==> src/rtl/if_stage.sv <==
// Instruction fetch stage: req/ready memory port, one-entry skid buffer, redirect drain.
// Optional IF_ALIGN_CHECK_EN: misaligned redirect pulses fetch_err and vectors to EXC_VECTOR.
module if_stage #(
    parameter logic [31:0] RESET_PC   = 32'h0000_3000,
    parameter logic [31:0] EXC_VECTOR = 32'h0000_4180
) (
    input  logic        clk,
    input  logic        reset,
    input  logic        hold,
    input  logic        redirect,
    input  logic [31:0] redirect_pc,
    output logic        imem_req,
    output logic [31:0] imem_addr,
    input  logic [31:0] imem_rdata,
    input  logic        imem_ready,
    output logic [31:0] insout,
    output logic [31:0] nPCout,
    output logic        if_valid,
    output logic        fetch_err
);

    typedef enum logic [1:0] {
        FETCH,
        BUF,
        DRAIN
    } state_t;

    state_t      state;
    state_t      state_d;
    logic [31:0] pc;
    logic [31:0] pc_d;
    logic [31:0] out_addr;
    logic [31:0] out_addr_d;
    logic [31:0] buf_ins;
    logic [31:0] buf_ins_d;
    logic [31:0] buf_pc;
    logic [31:0] buf_pc_d;
    logic [31:0] ins_d;
    logic [31:0] npc_d;
    logic        valid_d;
    logic [31:0] target;
    logic        done;
    logic        go_redir;
    logic        go_drain;
    logic        go_buf;

    assign imem_req  = !reset && (state != BUF);
    assign imem_addr = (state == DRAIN) ? out_addr : pc;
    assign done      = imem_req && imem_ready;

`ifdef IF_ALIGN_CHECK_EN
    logic misal;

    assign misal  = redirect_pc[1:0] != 2'b00;
    assign target = misal ? EXC_VECTOR : (redirect_pc & 32'hFFFF_FFFC);

    always_ff @(posedge clk or posedge reset) begin
        if (reset) begin
            fetch_err <= 1'b0;
        end else begin
            fetch_err <= redirect && misal;
        end
    end
`else
    assign target    = redirect_pc & 32'hFFFF_FFFC;
    assign fetch_err = 1'b0;
`endif

    assign go_redir = redirect;
    assign go_drain = !redirect && (state == DRAIN);
    assign go_buf   = !redirect && (state == BUF);

    always_comb begin
        state_d    = state;
        pc_d       = pc;
        out_addr_d = out_addr;
        buf_ins_d  = buf_ins;
        buf_pc_d   = buf_pc;
        ins_d      = insout;
        npc_d      = nPCout;
        valid_d    = if_valid;
        unique case (1'b1)
            go_redir: begin
                ins_d   = 32'h0;
                valid_d = 1'b0;
                pc_d    = target;
                state_d = FETCH;
                // A request still in flight must finish before a new one starts
                if ((state == FETCH) && !done) begin
                    state_d    = DRAIN;
                    out_addr_d = pc;
                end else if ((state == DRAIN) && !done) begin
                    state_d = DRAIN;
                end
            end
            go_drain: begin
                if (!hold) begin
                    ins_d   = 32'h0;
                    valid_d = 1'b0;
                end
                if (done) begin
                    state_d = FETCH;
                end
            end
            go_buf: begin
                if (!hold) begin
                    ins_d   = buf_ins;
                    npc_d   = buf_pc + 32'd4;
                    valid_d = 1'b1;
                    state_d = FETCH;
                end
            end
            default: begin
                if (done && hold) begin
                    buf_ins_d = imem_rdata;
                    buf_pc_d  = pc;
                    pc_d      = pc + 32'd4;
                    state_d   = BUF;
                end else if (done) begin
                    ins_d   = imem_rdata;
                    npc_d   = pc + 32'd4;
                    valid_d = 1'b1;
                    pc_d    = pc + 32'd4;
                end else if (!hold) begin
                    ins_d   = 32'h0;
                    valid_d = 1'b0;
                end
            end
        endcase
    end

    always_ff @(posedge clk or posedge reset) begin
        if (reset) begin
            state    <= FETCH;
            pc       <= RESET_PC;
            out_addr <= 32'h0;
            buf_ins  <= 32'h0;
            buf_pc   <= 32'h0;
            insout   <= 32'h0;
            nPCout   <= 32'h0;
            if_valid <= 1'b0;
        end else begin
            state    <= state_d;
            pc       <= pc_d;
            out_addr <= out_addr_d;
            buf_ins  <= buf_ins_d;
            buf_pc   <= buf_pc_d;
            insout   <= ins_d;
            nPCout   <= npc_d;
            if_valid <= valid_d;
        end
    end

endmodule

==> config.mk <==
export PLATFORM = asap7
export DESIGN_NAME = if_stage
export DESIGN_NICKNAME = d
export VERILOG_FILES = /design/src/rtl/if_stage.sv
export SDC_FILE = /design/constraint.sdc
export NUM_CORES = 1
export LEC_CHECK = 0
export ABC_AREA = 1
export BUFFER_PORTS_ARGS = -buffer_cell BUFx2_ASAP7_75t_R
export CAP_MARGIN = 20
export CORE_MARGIN = 1
export CORE_UTILIZATION = 60
export CORNER = BC
export CTS_BUF_LIST = BUFx4_ASAP7_75t_R
export CTS_CLUSTER_SIZE = 24
export DETAILED_ROUTE_END_ITERATION = 7
export GPL_ROUTABILITY_DRIVEN = 0
export PLACE_DENSITY = 0.95
export SYNTH_ARGS = -nofsm -noshare
export SYNTH_HDL_FRONTEND = slang
export SYNTH_SLANG_ARGS = --single-unit
==> constraint.sdc <==
# times in ps, capacitances in fF
create_clock -name clk -period 610 [get_ports clk]
set_clock_uncertainty 15 [all_clocks]
set_input_delay 61 -clock clk [delete_from_list [all_inputs] [get_ports clk]]
set_output_delay 61 -clock clk [all_outputs]
set_load 1 [all_outputs]
Word-level counts from Yosys, hierarchy flattened:

Cells that the tools add are included.

* add/subtract/negate cells: 2
* multiply operators: 0
* divide/modulo/power cells: 0
* magnitude comparators: 0
* equality and inequality tests: 7
* shift-type cells: 0
* muxes and demuxes: 23
* bitwise operators: 3
* reductions and logical operators: 23

Operators by type and width (number)
* 2-to-1 mux 32 bit: 9
* case mux 32 bit (2 select lines): 2
* case mux 32 bit (3 select lines): 1
* adder 32 x 3 -> 32 bit (second input constant): 2
* 2-to-1 mux 2 bit: 5
* AND reduction 2 bit: 4
* logical AND 1 bit: 7
* inequality test 2 bit (second input constant): 3
* case mux 2 bit (3 select lines): 1
* 2-to-1 mux 1 bit: 4
* inequality test 4 bit (second input constant): 1
* AND reduction 4 bit: 1
* nonzero test 4 bit: 1
* OR reduction 2 bit: 2
* zero test 1 bit: 3
* inverter 1 bit: 3
* case mux 1 bit (3 select lines): 1
* AND reduction 3 bit: 1
* nonzero test 3 bit: 1
* OR reduction 3 bit: 1
* equality test 2 x 1 -> 1 bit (second input constant): 1
* equality test 2 bit (second input constant): 1
* zero test 2 bit: 1
* inequality test 2 x 1 -> 1 bit (second input constant): 1
* nonzero test 2 bit: 1

* register bits: 195
* bits in latches: 0
* memory bits (writable): 0
* memory bits (read-only): 0
* bits of input ports: 69
* output and inout bits: 99
* logic and storage cells: 66
* memories kept: 0

Longest topological paths before layout:

Gate-level depths: netlist of run 1.

* word-level depth: 8
* depth in mapped cells: 11
* depth with buffers taken out: 9

Least setup slack after synthesis of run 1:

OpenSTA, ideal clock, no wires.

* path type: register to register
* start: register pc[2]
* end: register nPCout[28]
* library setup time: 15.1 ps
* data arrival time: 204.0 ps
* data required time: 579.9 ps
* slack: 375.9 ps
* cell stages (with the launch flop): 9
* buffers on the path: 0
* clock period less this slack: 234.1 ps
* path through: DFFASRHQNx1 -> NOR2x1 -> NAND2x1 -> NOR2x1 -> NAND2x1 -> NOR2x1 -> XOR2x2 -> AOI21x1 -> AOI21x1

* cells in the longest elaborated chain, start to end: 4

RTL lines
* start: declaration: RTL line 30 `logic [31:0] pc;`
* start signal: assignment: RTL line 144 `pc <= pc_d;`
* adder 32 x 3 -> 32 bit: RTL line 121 `npc_d = pc + 32'd4;`
* 2-to-1 mux 32 bit: RTL line 119 `end else if (done) begin`
* 2-to-1 mux 32 bit: RTL line 114 `if (done && hold) begin`
* case mux 32 bit (2 select lines): RTL line 82 `unique case (1'b1)`
* end signal: assignment: RTL line 149 `nPCout <= npc_d;`
* end: declaration: RTL line 17 `output logic [31:0] nPCout,`

No other way between the ends. The select of a mux whose other input is x is not followed.
A chain may end at the register's enable or synchronous reset.

Final worst setup path of run 1:

* start: input redirect
* end: register nPCout[17]

* cells in the longest elaborated chain, start to end: 5
* elaborated cells between the ends (all ways): 10
* those cells by class: 2 x eq/ne; 1 x mux; 1 x bitwise; 6 x reduce/logical

RTL lines
* start: declaration: RTL line 10 `input logic redirect,`
* zero test 1 bit: RTL line 70, 71
* logical AND 1 bit: RTL line 70 `assign go_drain = !redirect && (state == DRAIN);`
* OR reduction 2 bit (no line)
* inverter 1 bit (no line)
* AND reduction 4 bit (no line)

Several ways; a longest one is shown, not always the timed one.

==> results of run 1 <==
metal layers:
| metal | global-route usage (%) | share of wire [%] | wire [µm] | vias up |
|---|---|---|---|---|
| M1 | - | - | - | 4329 |
| M2 | 26.8 | 29 | 1050 | 6529 |
| M3 | 29.0 | 55 | 2010 | 1127 |
| M4 | 3.83 | 14 | 501 | 114 |
| M5 | 2.33 | 2.5 | 93 | 0 |
| M6 | 0 | 0 | 0 | 0 |
| M7 | 0 | 0 | 0 | - |
kinds of logic after synthesis:
logic type             after synthesis  synth area share, %
XOR/XNOR                            27                 2.67
flip-flops                         187                 43.7
AO/OA/AOI/OAI                      338                 23.8
AND/OR/NAND/NOR                    399                 22.1
other                                2               0.0539
buffers and inverters              228                 7.75
final cells by class:
class                   instances  area, µm²
repair buffers                213       16.0
well taps                     120       3.50
clock buffers                  17       1.74
flip-flops and latches        187       70.9
tie cells                     192       8.40
clock inverters                15       3.48
inverters                     163       7.23
fillers                      1198       75.7
multi-input cells             764       79.0
power by group through the flow:
stage | sequential, mW | combinational (mW) | clock, mW
final | 0.708 | 0.619 | 0.299
after global routing | 0.714 | 0.644 | 0.310
after CTS | 0.705 | 0.613 | 0.297
after detailed placement | 0.716 | 0.604 | 0
after global placement | 0.715 | 0.592 | 0
after floorplan | 0.702 | 0.484 | 0
path summary, 6_finish.rpt:
check | start | end | slack, ps | depth (start not counted)
worst min-delay path | reset | insout[5] | 2 | 2
worst max-delay path | redirect | nPCout[17] | 213 | 6
worst max register to register | state[0] | nPCout[17] | 258 | 5
min in group clk | redirect_pc[3] | pc[3] | 6 | 2
worst min register to register | insout[0] | insout[0] | 25 | 1
max in group asynchronous | reset | nPCout[19] | 447 | 4
state kept, by name (all words and copies together) (netlist names):
signal	cells
buf_pc	30
buf_ins	32
insout	32
nPCout	30
state	2
out_addr	30
pc	30
if_valid	1
cells in the final DEF (no fill, tap or decap), types with 5 or more instances in the layout:
master and instances:
AO21x1 102, OA21x2 42, INVx5 5, INVx1 159
AND2x2 28, BUFx4 17, AOI22x1 47, BUFx2 203
TIEHIx1 187, OAI21x1 51, TIELOx1 5, AO21x2 10
OAI22x1 35, NAND2x1 137, BUFx3 7, AO22x1 10
DFFASRHQNx1 187, AO221x1 8, AND4x1 5, AOI21x1 32
OR2x2 8, NOR2x1 190, NAND3x1 7, AND3x1 14
XOR2x2 23
worst max-delay path, delay by kind of cell:
| family | cells | cell delay (ps) |
|---|---|---|
| AOI/OAI and AO/OA | 1 | 12 |
| buffers and inverters | 3 | 195 |
| and+or+nand+nor | 2 | 109 |
what timing repair did:
action	4_1_cts	5_1_grt
hold buffers	41	2
resized for setup	0	0
hold endpoints to repair	67	2
stage by stage:
stage | setup WS [ps] | instances | util, % | cell area [µm²] | power, mW
floorplan | 48.4 | 1371 | - | 171 | 1.19
global route | 215 | 1671 | 71.5 | 190 | 1.67
detailed placement | 168 | 1596 | 68.4 | 182 | 1.32
global placement | 172 | 1595 | 68.3 | 182 | 1.31
CTS | 227 | 1669 | 71.5 | 190 | 1.62
finish | 213 | 1671 | 71.5 | 190 | 1.63
==> impl_metrics.csv, run 1 <==
group,metric,value,unit
global_route,grt_start_max_net_pins,115,
pwr,power.share.clock,18.4,%
yosys,yosys_most_used_dff,"DFFASRHQNx1",
timing,final.setup.tns,0,ps
floorplanning,chipWidth,18.4,µm
yosys,synth_cells,1181,
routing,route.vias.total,12099,
clock_network,cts.htree.levels,4,
yosys,yosysMostFrequentCell,"NOR2x1",
global_route,overflow,0,
timing,setup_viol,0,
placed_design,port-buffer-count,160,
routing,wl_per_cell,2.19,µm
floorplanning,io_pins,168,
global_route,grt_pass1_wl,5.67,mm
final_layout,final_nets,1607,
yosys,yosys_warnings,1,
clock_network,clock_latency,61,ps
critical_path,critPathKind,"primary input to flop",
clock_network,cts_buffer_depth,2,
yosys,syn_area_per_cell,0.137,µm²
routing,drc,0,
critical_path,worstSetupStartpointType,"primary input",
timing,fin_crit_sh,65.0,%
global_route,grt_use_total,12.7,%
yosys,synthArstFlopShare,100,%
routing,wl,3.66,mm
pwr,p_sw_share,40.2,%
clock_network,clk_pin_slew,25,ps
timing,maxSlewViolCount,0,
yosys,yosysTopAreaCellShare,43.7,%
clock_network,cts.root.buffer_cell,"BUFx4",
timing,slew_headroom,23.2,%
pwr,power_frac_seq,43.5,%
routing,drtPass1Iterations,4,
timing,timing.fmax,2520,MHz
routing,viasPerCell,7.24,
critical_path,required,637,ps
global_route,grt_pass1_vias,11154,
critical_path,crit_fanout,32,
timing,min_period,397,ps
critical_path,cpPeakStageDelay,92,ps
yosys,synth_common_cells,"NOR2x1 (190), DFFASRHQNx1 (187), INVx1 (160)",
yosys,yosysTopAreaCell,"DFFASRHQNx1",
status,status,"complete, no violations",
critical_path,arrival,424,ps
critical_path,cpMaxStageDelayCell,"INVx1",
final_layout,final_layout_size_suffix_gt1_share,24.0,%
timing,tightestPinTransition,246,ps
placed_design,dp_hpwl,2.58,mm
routing,ant_nets,0,
clock_network,cts.sinks,187,
yosys,synth.distinct_cells,34,
clock_network,postCtsSetupRepairBufs,0,
clock_network,cts_buffers,17,
yosys,netlist_area,162,µm²
clock_network,cts_tree,"done",
critical_path,crit_chain,"BUFx2 > INVx1 > AND3x2 > INVx1 > OR3x1 > AOI22x1",
final_layout,syn_to_final_growth,17.2,%
floorplanning,dieArea,340,µm²
yosys,synth.area.top_cells,"DFFASRHQNx1 (44%), NOR2x1 (10%), NAND2x1 (7.4%)",
pwr,switchingPower,0.653,mW
floorplanning,die_h,18.4,µm
floorplanning,initial_core_util,61.0,%
pwr,vdd_ir_drop_max,3.72,mV
pwr,p_comb_share,38.0,%
yosys,synth-seq-cells,187,
pwr,p_int,0.972,mW
final_layout,antenna-diode-count,0,
min_path,hold_class,"primary input to async pin",
floorplanning,rows,60,
critical_path,cpMostUsedCell,"INVx1",
yosys,ys_seq_area_share,43.7,%
job,drv_cap,0,
timing,rsz0062_at_grt,"false",
critical_path,critical_path.endpoint_type,"flop",
timing,finalHoldViolCount,0,
pwr,power.density,8550,nW/µm²
pwr,p_leak,88.1,nW
floorplanning,core-area,266,µm²
timing,fin_hold_ws,2.12,ps
routing,drt_iter0_markers,353,
(Power assumes the default switching activity.)
==> inputs of run 2 (changes only) <==
--- a/config.mk
+++ b/config.mk
@@ -5,7 +5,7 @@
 export SDC_FILE = /design/constraint.sdc
 export NUM_CORES = 1
 export LEC_CHECK = 0
-export ABC_AREA = 1
+export ABC_AREA = 0
 export BUFFER_PORTS_ARGS = -buffer_cell BUFx2_ASAP7_75t_R
 export CAP_MARGIN = 20
 export CORE_MARGIN = 1
==> constraint.sdc (replaced) <==
# times in ps, capacitances in fF
create_clock -name clk -period 370 [get_ports clk]
set_clock_uncertainty 15 [all_clocks]
set_input_delay 37 -clock clk [delete_from_list [all_inputs] [get_ports clk]]
set_output_delay 37 -clock clk [all_outputs]
set_load 1 [all_outputs]
==> run 2 against run 1 <==
Effect of this change:
- power is 39% higher
- setup slack worse by 190 ps
- final area is 3.0% lower
- clock power is 40% higher
==> impl_metrics.csv, run 2 <==
group,metric,value,unit
routing,top_layer,"M5",
timing,min_period,344,ps
timing,timing.fmax,2900,MHz
floorplanning,rows,58,
routing,wl_per_cell,2.31,µm
yosys,synth-seq-cells,187,
yosys,synth_comb_area_leader,"compound AO/OA/AOI/OAI gates",
critical_path,arrival,292,ps
routing,viasPerCell,7.67,
final_layout,layout_commonest_cell,"BUFx2",
timing,maxSlewViolCount,0,
yosys,synth.distinct_cells,36,
yosys,yosysTopAreaCellShare,46.4,%
min_path,hp-start,"redirect_pc[25]",
routing,drtPass1Iterations,4,
final_layout,final_nets,1554,
pwr,power.density,12300,nW/µm²
floorplanning,io_pins,168,
yosys,yosys_most_used_dff,"DFFASRHQNx1",
routing,ant_nets,0,
critical_path,critical_path.endpoint_type,"output pin",
timing,setup_viol,0,
final_layout,final_cell_mix,"BUFx2 (306), DFFASRHQNx1 (187), TIEHIx1 (187)",
critical_path,critPathLaunch,"state[1]",
critical_path,cpMostUsedCell,"BUFx3",
clock_network,cts_buffers,17,
critical_path,cpMaxStageDelayCell,"DFFASRHQNx1",
final_layout,top_regs,"buf_ins (32), insout (32)",
global_route,grt_pass1_wl,5.76,mm
clock_network,cts_resized,0,
global_route,grt_start_max_net_pins,122,
yosys,yosys_warnings,1,
placed_design,port-buffer-count,160,
timing,finalWorstSetupSlack,25.7,ps
routing,route.vias.total,12375,
routing,drt-m2-wl,1.09,mm
timing,finalHoldViolCount,0,
yosys,yosys.area_share.simple,16.1,%
clock_network,cts_buffer_depth,2,
clock_network,cts.root.buffer_cell,"BUFx4",
yosys,synth_common_cells,"DFFASRHQNx1 (187), INVx1 (122), AND3x1 (94)",
critical_path,crit_family,"buffers and inverters",
critical_path,crit_fanout,33,
final_layout,antenna-diode-count,0,
min_path,hold_class,"primary input to flop",
pwr,vdd_ir_drop_max,4.58,mV
routing,drc,0,
yosys,synth.area.top_cells,"DFFASRHQNx1 (46%), AOI21x1 (6.6%), AND3x1 (5.4%)",
global_route,grt_pass1_vias,11025,
routing,drt_iter0_markers,397,
global_route,grt_use_total,13.6,%
clock_network,cts_tree,"done",
clock_network,cts.htree.levels,4,
timing,tightestPinTransition,245,ps
yosys,synthAdderAreaFrac,0,%
critical_path,rr_startpoint,"pc[4]",
yosys,synthArstFlopShare,100,%
yosys,netlist_area,153,µm²
final_layout,syn_to_final_growth,20.7,%
routing,wl,3.73,mm
floorplanning,chipWidth,18.0,µm
timing,fin_crit_sh,93.1,%
floorplanning,dieArea,322,µm²
critical_path,cpPeakStageDelay,49,ps
floorplanning,core-area,249,µm²
critical_path,r2r.worst_path.cells,6,
critical_path,required,318,ps
timing,slew_headroom,23.5,%
placed_design,pre_cts_ws,58.3,ps
clock_network,clock_latency,60,ps
final_layout,nFillCells,1026,
timing,rsz0062_at_grt,"false",
final_layout,final_layout_size_suffix_gt1_share,35.6,%
placed_design,dp_hpwl,2.38,mm
routing,wl_m3,1.90,mm
yosys,ys_seq_area_share,46.4,%
critical_path,crit_chain,"BUFx3 > INVx1 > BUFx3 > NAND2x1 > BUFx3 > AOI21x1 > BUFx2",
floorplanning,initial_core_util,61.3,%
clock_network,postCtsSetupRepairBufs,0,
critical_path,worstSetupStartpointType,"flop",
status,status,"complete, no violations",
critical_path,path_depth,7,
clock_network,cts.sinks,187,
pwr,p_leak,91.7,nW
critical_path,path_buf_inv,5,
timing,final.setup.tns,0,ps
yosys,yosysMostFrequentCell,"DFFASRHQNx1",
yosys,yosysTopAreaCell,"DFFASRHQNx1",
clock_network,hold_buffers,133,
yosys,synth_cells,1048,
yosys,syn_area_per_cell,0.146,µm²
yosys,synth_compound_area_share,23.6,%
global_route,overflow,0,
critical_path,critPathKind,"flop to output pin",
routing,dr_wl_m4,663,µm
min_path,whs_path_depth,5,
floorplanning,die_h,18.0,µm
job,drv_cap,0,
yosys,synth-xor-area-share,4.94,%
clock_network,clk_pin_slew,26,ps
run 2: changes by cell type after synthesis, moves of 41 or more:
cell and change:
AND3x1 +78, AO32x1 +41, AO21x1 -60, AOI21x1 +55, NAND2x1 -72, NOR2x1 -183, AOI22x1 -46
run 2: path summary, 6_finish.rpt:
check | end | slack, ps
setup / recovery | imem_addr[19] | 26
hold / removal | pc[25] | 0.4
setup reg to reg | pc[31] | 48
hold reg to reg | nPCout[5] | 25
max in group asynchronous | buf_ins[30] | 177
min in group asynchronous | state[1] | 12
run 2: kinds of logic (layout without fill, tap and decap cells):
logic type / count (synthesis) / count (layout)
simple gates: 274 / 274
other cells: 2 / 192
xor+xnor: 47 / 47
flops: 187 / 187
buf+inv: 225 / 484
compound gates: 313 / 313
run 2: layout make-up:
type                    instances  area [µm²]  area share, %
inverters                     122        5.38           2.92
clock inverters                14        1.60          0.869
flip-flops and latches        187        70.9           38.4
multi-input cells             634        68.3           37.0
well taps                     116        3.38           1.83
tie cells                     192        8.40           4.55
repair buffers                331        24.8           13.4
clock buffers                  17        1.74          0.941
run 2: worst min-delay path: stages:
cell and delay, ps:
BUFx2 11, BUFx2 12, BUFx2 12, INVx1 6, AOI221x1 11
run 2: report_power, final:
| part | leakage [nW] | internal, mW | switching (mW) | total [mW] |
|---|---|---|---|---|
| sequential | 22.2 | 0.902 | 0.177 | 1.08 |
| combinational | 67.3 | 0.417 | 0.351 | 0.768 |
| clock | 2.17 | 0.134 | 0.286 | 0.420 |
run 2: per-layer routing:
layer / vias up / track usage [%]
M7: - / 0
M3: 1464 / 28.4
M6: 0 / 0
M1: 4283 / -
M4: 100 / 3.78
M5: 0 / 2.13
M2: 6528 / 32.4
run 2: metrics by stage:
step	util (%)	instances	total power, mW	area (µm²)	hold slack (ps)
final	73.9	1613	2.27	184	0.403
after CTS	73.6	1600	2.25	184	0.0666
after floorplan	-	1238	1.65	161	22.8
after detailed placement	68.3	1436	1.82	170	24.5
after global routing	73.9	1613	2.33	184	0.196
after global placement	68.3	1436	1.80	170	23.6
==> inputs of run 3 (changes only) <==
--- a/config.mk
+++ b/config.mk
@@ -5,17 +5,20 @@
 export SDC_FILE = /design/constraint.sdc
 export NUM_CORES = 1
 export LEC_CHECK = 0
-export ABC_AREA = 0
+export ABC_AREA = 1
 export BUFFER_PORTS_ARGS = -buffer_cell BUFx2_ASAP7_75t_R
 export CAP_MARGIN = 20
+export CELL_PAD_IN_SITES_DETAIL_PLACEMENT = 0
+export CELL_PAD_IN_SITES_GLOBAL_PLACEMENT = 1
 export CORE_MARGIN = 1
-export CORE_UTILIZATION = 60
+export CORE_UTILIZATION = 48
 export CORNER = BC
 export CTS_BUF_LIST = BUFx4_ASAP7_75t_R
 export CTS_CLUSTER_SIZE = 24
 export DETAILED_ROUTE_END_ITERATION = 7
 export GPL_ROUTABILITY_DRIVEN = 0
 export PLACE_DENSITY = 0.95
+export REMOVE_ABC_BUFFERS = 1
 export SYNTH_ARGS = -nofsm -noshare
 export SYNTH_HDL_FRONTEND = slang
 export SYNTH_SLANG_ARGS = --single-unit
==> run 3 against run 2 <==
Effect of this change:
- sequential power up 7%
- largest cell class is now multi-input gates
- critical endpoint is now imem_addr[12]
- power grew 15%
- first-iteration DRC count down 24%
- hold slack better by 4.3 ps
- cell count up 14%
- core utilization fell by 14 points
- die area is 29% higher
- critical path type unchanged
==> impl_metrics.csv, run 3 (synthesized netlist as in run 1, its figures left out) <==
group,metric,value,unit
final_layout,final_cell_mix,"BUFx2 (356), NOR2x1 (190), DFFASRHQNx1 (187), TIEHIx1 (187), INVx1 (159)",
final_layout,syn_to_final_growth,23.4,%
final_layout,antenna-diode-count,0,
routing,wl,3.82,mm
critical_path,cpPeakStageDelay,58,ps
routing,drt_iter0_markers,301,
placed_design,dp_hpwl,2.59,mm
status,status,"complete, no violations",
routing,drtPass1Iterations,4,
critical_path,worstSetupStartpointType,"flop",
clock_network,cts.htree.levels,4,
pwr,power,2.61,mW
timing,maxSlewViolCount,0,
floorplanning,io_pins,168,
clock_network,cts_buffers,17,
pwr,vdd_ir_drop_max,3.54,mV
routing,drc,0,
placed_design,dpl.cell_count,1618,
timing,finalWorstSetupSlack,65.1,ps
critical_path,crit_fanout,61,
timing,finalHoldViolCount,0,
clock_network,cts_buffer_depth,2,
floorplanning,dieArea,416,µm²
timing,slew_headroom,46.4,%
global_route,overflow,0,
final_layout,layout_commonest_cell,"BUFx2",
timing,fin_hold_ws,4.69,ps
clock_network,cts_resized,0,
final_layout,top_regs,"buf_ins (32), insout (32)",
final_layout,nFillCells,1689,
timing,tightestPinTransition,172,ps
final_layout,final_layout_size_suffix_gt1_share,31.1,%
final_layout,seqCellArea,70.9,µm²
floorplanning,chipWidth,20.4,µm
routing,route.vias.total,12559,
floorplanning,core-area,332,µm²
timing,fin_crit_sh,82.4,%
global_route,grt_pass1_wl,5.98,mm
final_layout,final_nets,1768,
pwr,p_leak,96.6,nW
placed_design,port-buffer-count,160,
critical_path,arrival,253,ps
final_layout,multiInputGateArea,79.0,µm²
routing,ant_nets,0,
timing,min_period,305,ps
timing,final.setup.tns,0,ps
routing,wl_per_cell,2.07,µm
pwr,power.density,13000,nW/µm²
final_layout,fin_cells,1844,
routing,viasPerCell,6.81,
critical_path,critPathKind,"flop to output pin",
clock_network,cts.sinks,187,
critical_path,required,318,ps
min_path,hold_class,"primary input to flop",
global_route,grt_use_total,11.4,%
clock_network,cts_tree,"done",
placed_design,pre_cts_ws,81.2,ps
floorplanning,die_h,20.4,µm
clock_network,cts.root.buffer_cell,"BUFx4",
clock_network,clock_latency,59,ps
critical_path,cpMaxStageDelayCell,"DFFASRHQNx1",
timing,timing.fmax,3280,MHz
critical_path,crit_chain,"INVx3 > NAND2x2 > BUFx6f > NOR2x1 > AO21x1 > BUFx2",
timing,setup_viol,0,
global_route,grt_start_max_net_pins,66,
floorplanning,initial_core_util,48.9,%
job,drv_cap,0,
global_route,grt_pass1_vias,11614,
clock_network,clk_pin_slew,23,ps
floorplanning,rows,67,
timing,rsz0062_at_grt,"false",
critical_path,critical_path.endpoint_type,"output pin",
-- run 3: changes by cell type in the layout (fill, tap and decap cells not counted), sizes merged, moves of 46 or more --
cell / before / now
NAND2: 66 / 140
AOI21: 87 / 32
AOI22: 1 / 47
NOR2: 7 / 192
AND3: 94 / 16
AO21: 42 / 112
-- run 3: per-layer routing --
layer  part of all wire [%]  GRT usage [%]  routed length (µm)
M5                      2.5           2.41                  97
M7                        0              0                   0
M6                        0              0                   0
M4                       13           3.68                 482
M3                       51           24.1                1960
M2                       33           25.3                1280
-- run 3: final timing paths --
| kind | start | slack (ps) | to | cells past startpoint |
|---|---|---|---|---|
| hold reg to reg | insout[11] | 25 | insout[11] | 1 |
| max in group asynchronous | reset | 228 | out_addr[13] | 4 |
| setup reg to reg | state[1] | 83 | pc[29] | 9 |
| hold / removal | redirect_pc[22] | 5 | pc[22] | 4 |
| setup / recovery | state[1] | 65 | imem_addr[12] | 6 |
| min in group asynchronous | reset | 7 | buf_ins[9] | 3 |
-- run 3: where the power goes --
part	leakage, nW	total [mW]	internal [mW]	switching [mW]
logic	73.1	1.05	0.528	0.522
clock network	1.98	0.402	0.128	0.274
registers	21.4	1.16	0.947	0.211
-- run 3: cell type report --
type	instances	share of cell area (%)
timing repair buffer	374	14.1
clock inverter	13	0.495
sequential	187	35.4
tap	134	1.95
tie	192	4.19
clock buffer	17	0.866
multi-input combinational	764	39.4
inverter	163	3.61
-- run 3: metrics by stage --
| stage | area, µm² | utilization [%] |
|---|---|---|
| floorplan | 165 | - |
| global placement | 183 | 55.2 |
| detailed placement | 183 | 55.2 |
| CTS | 200 | 60.3 |
| global route | 200 | 60.3 |
| finish | 200 | 60.3 |
-- run 3: worst max-delay path, delay by kind of cell, from the launching register on --
kind	cells	cell delay [ps]
flip-flops	1	58
buffers and inverters	3	60
AO/OA/AOI/OAI	1	18
AND/OR/NAND/NOR	2	31
-- run 3: timing repair --
item | in CTS | in global routing
hold endpoints to repair | 109 | 0
setup buffers | 0 | 0
hold buffers | 196 | 0
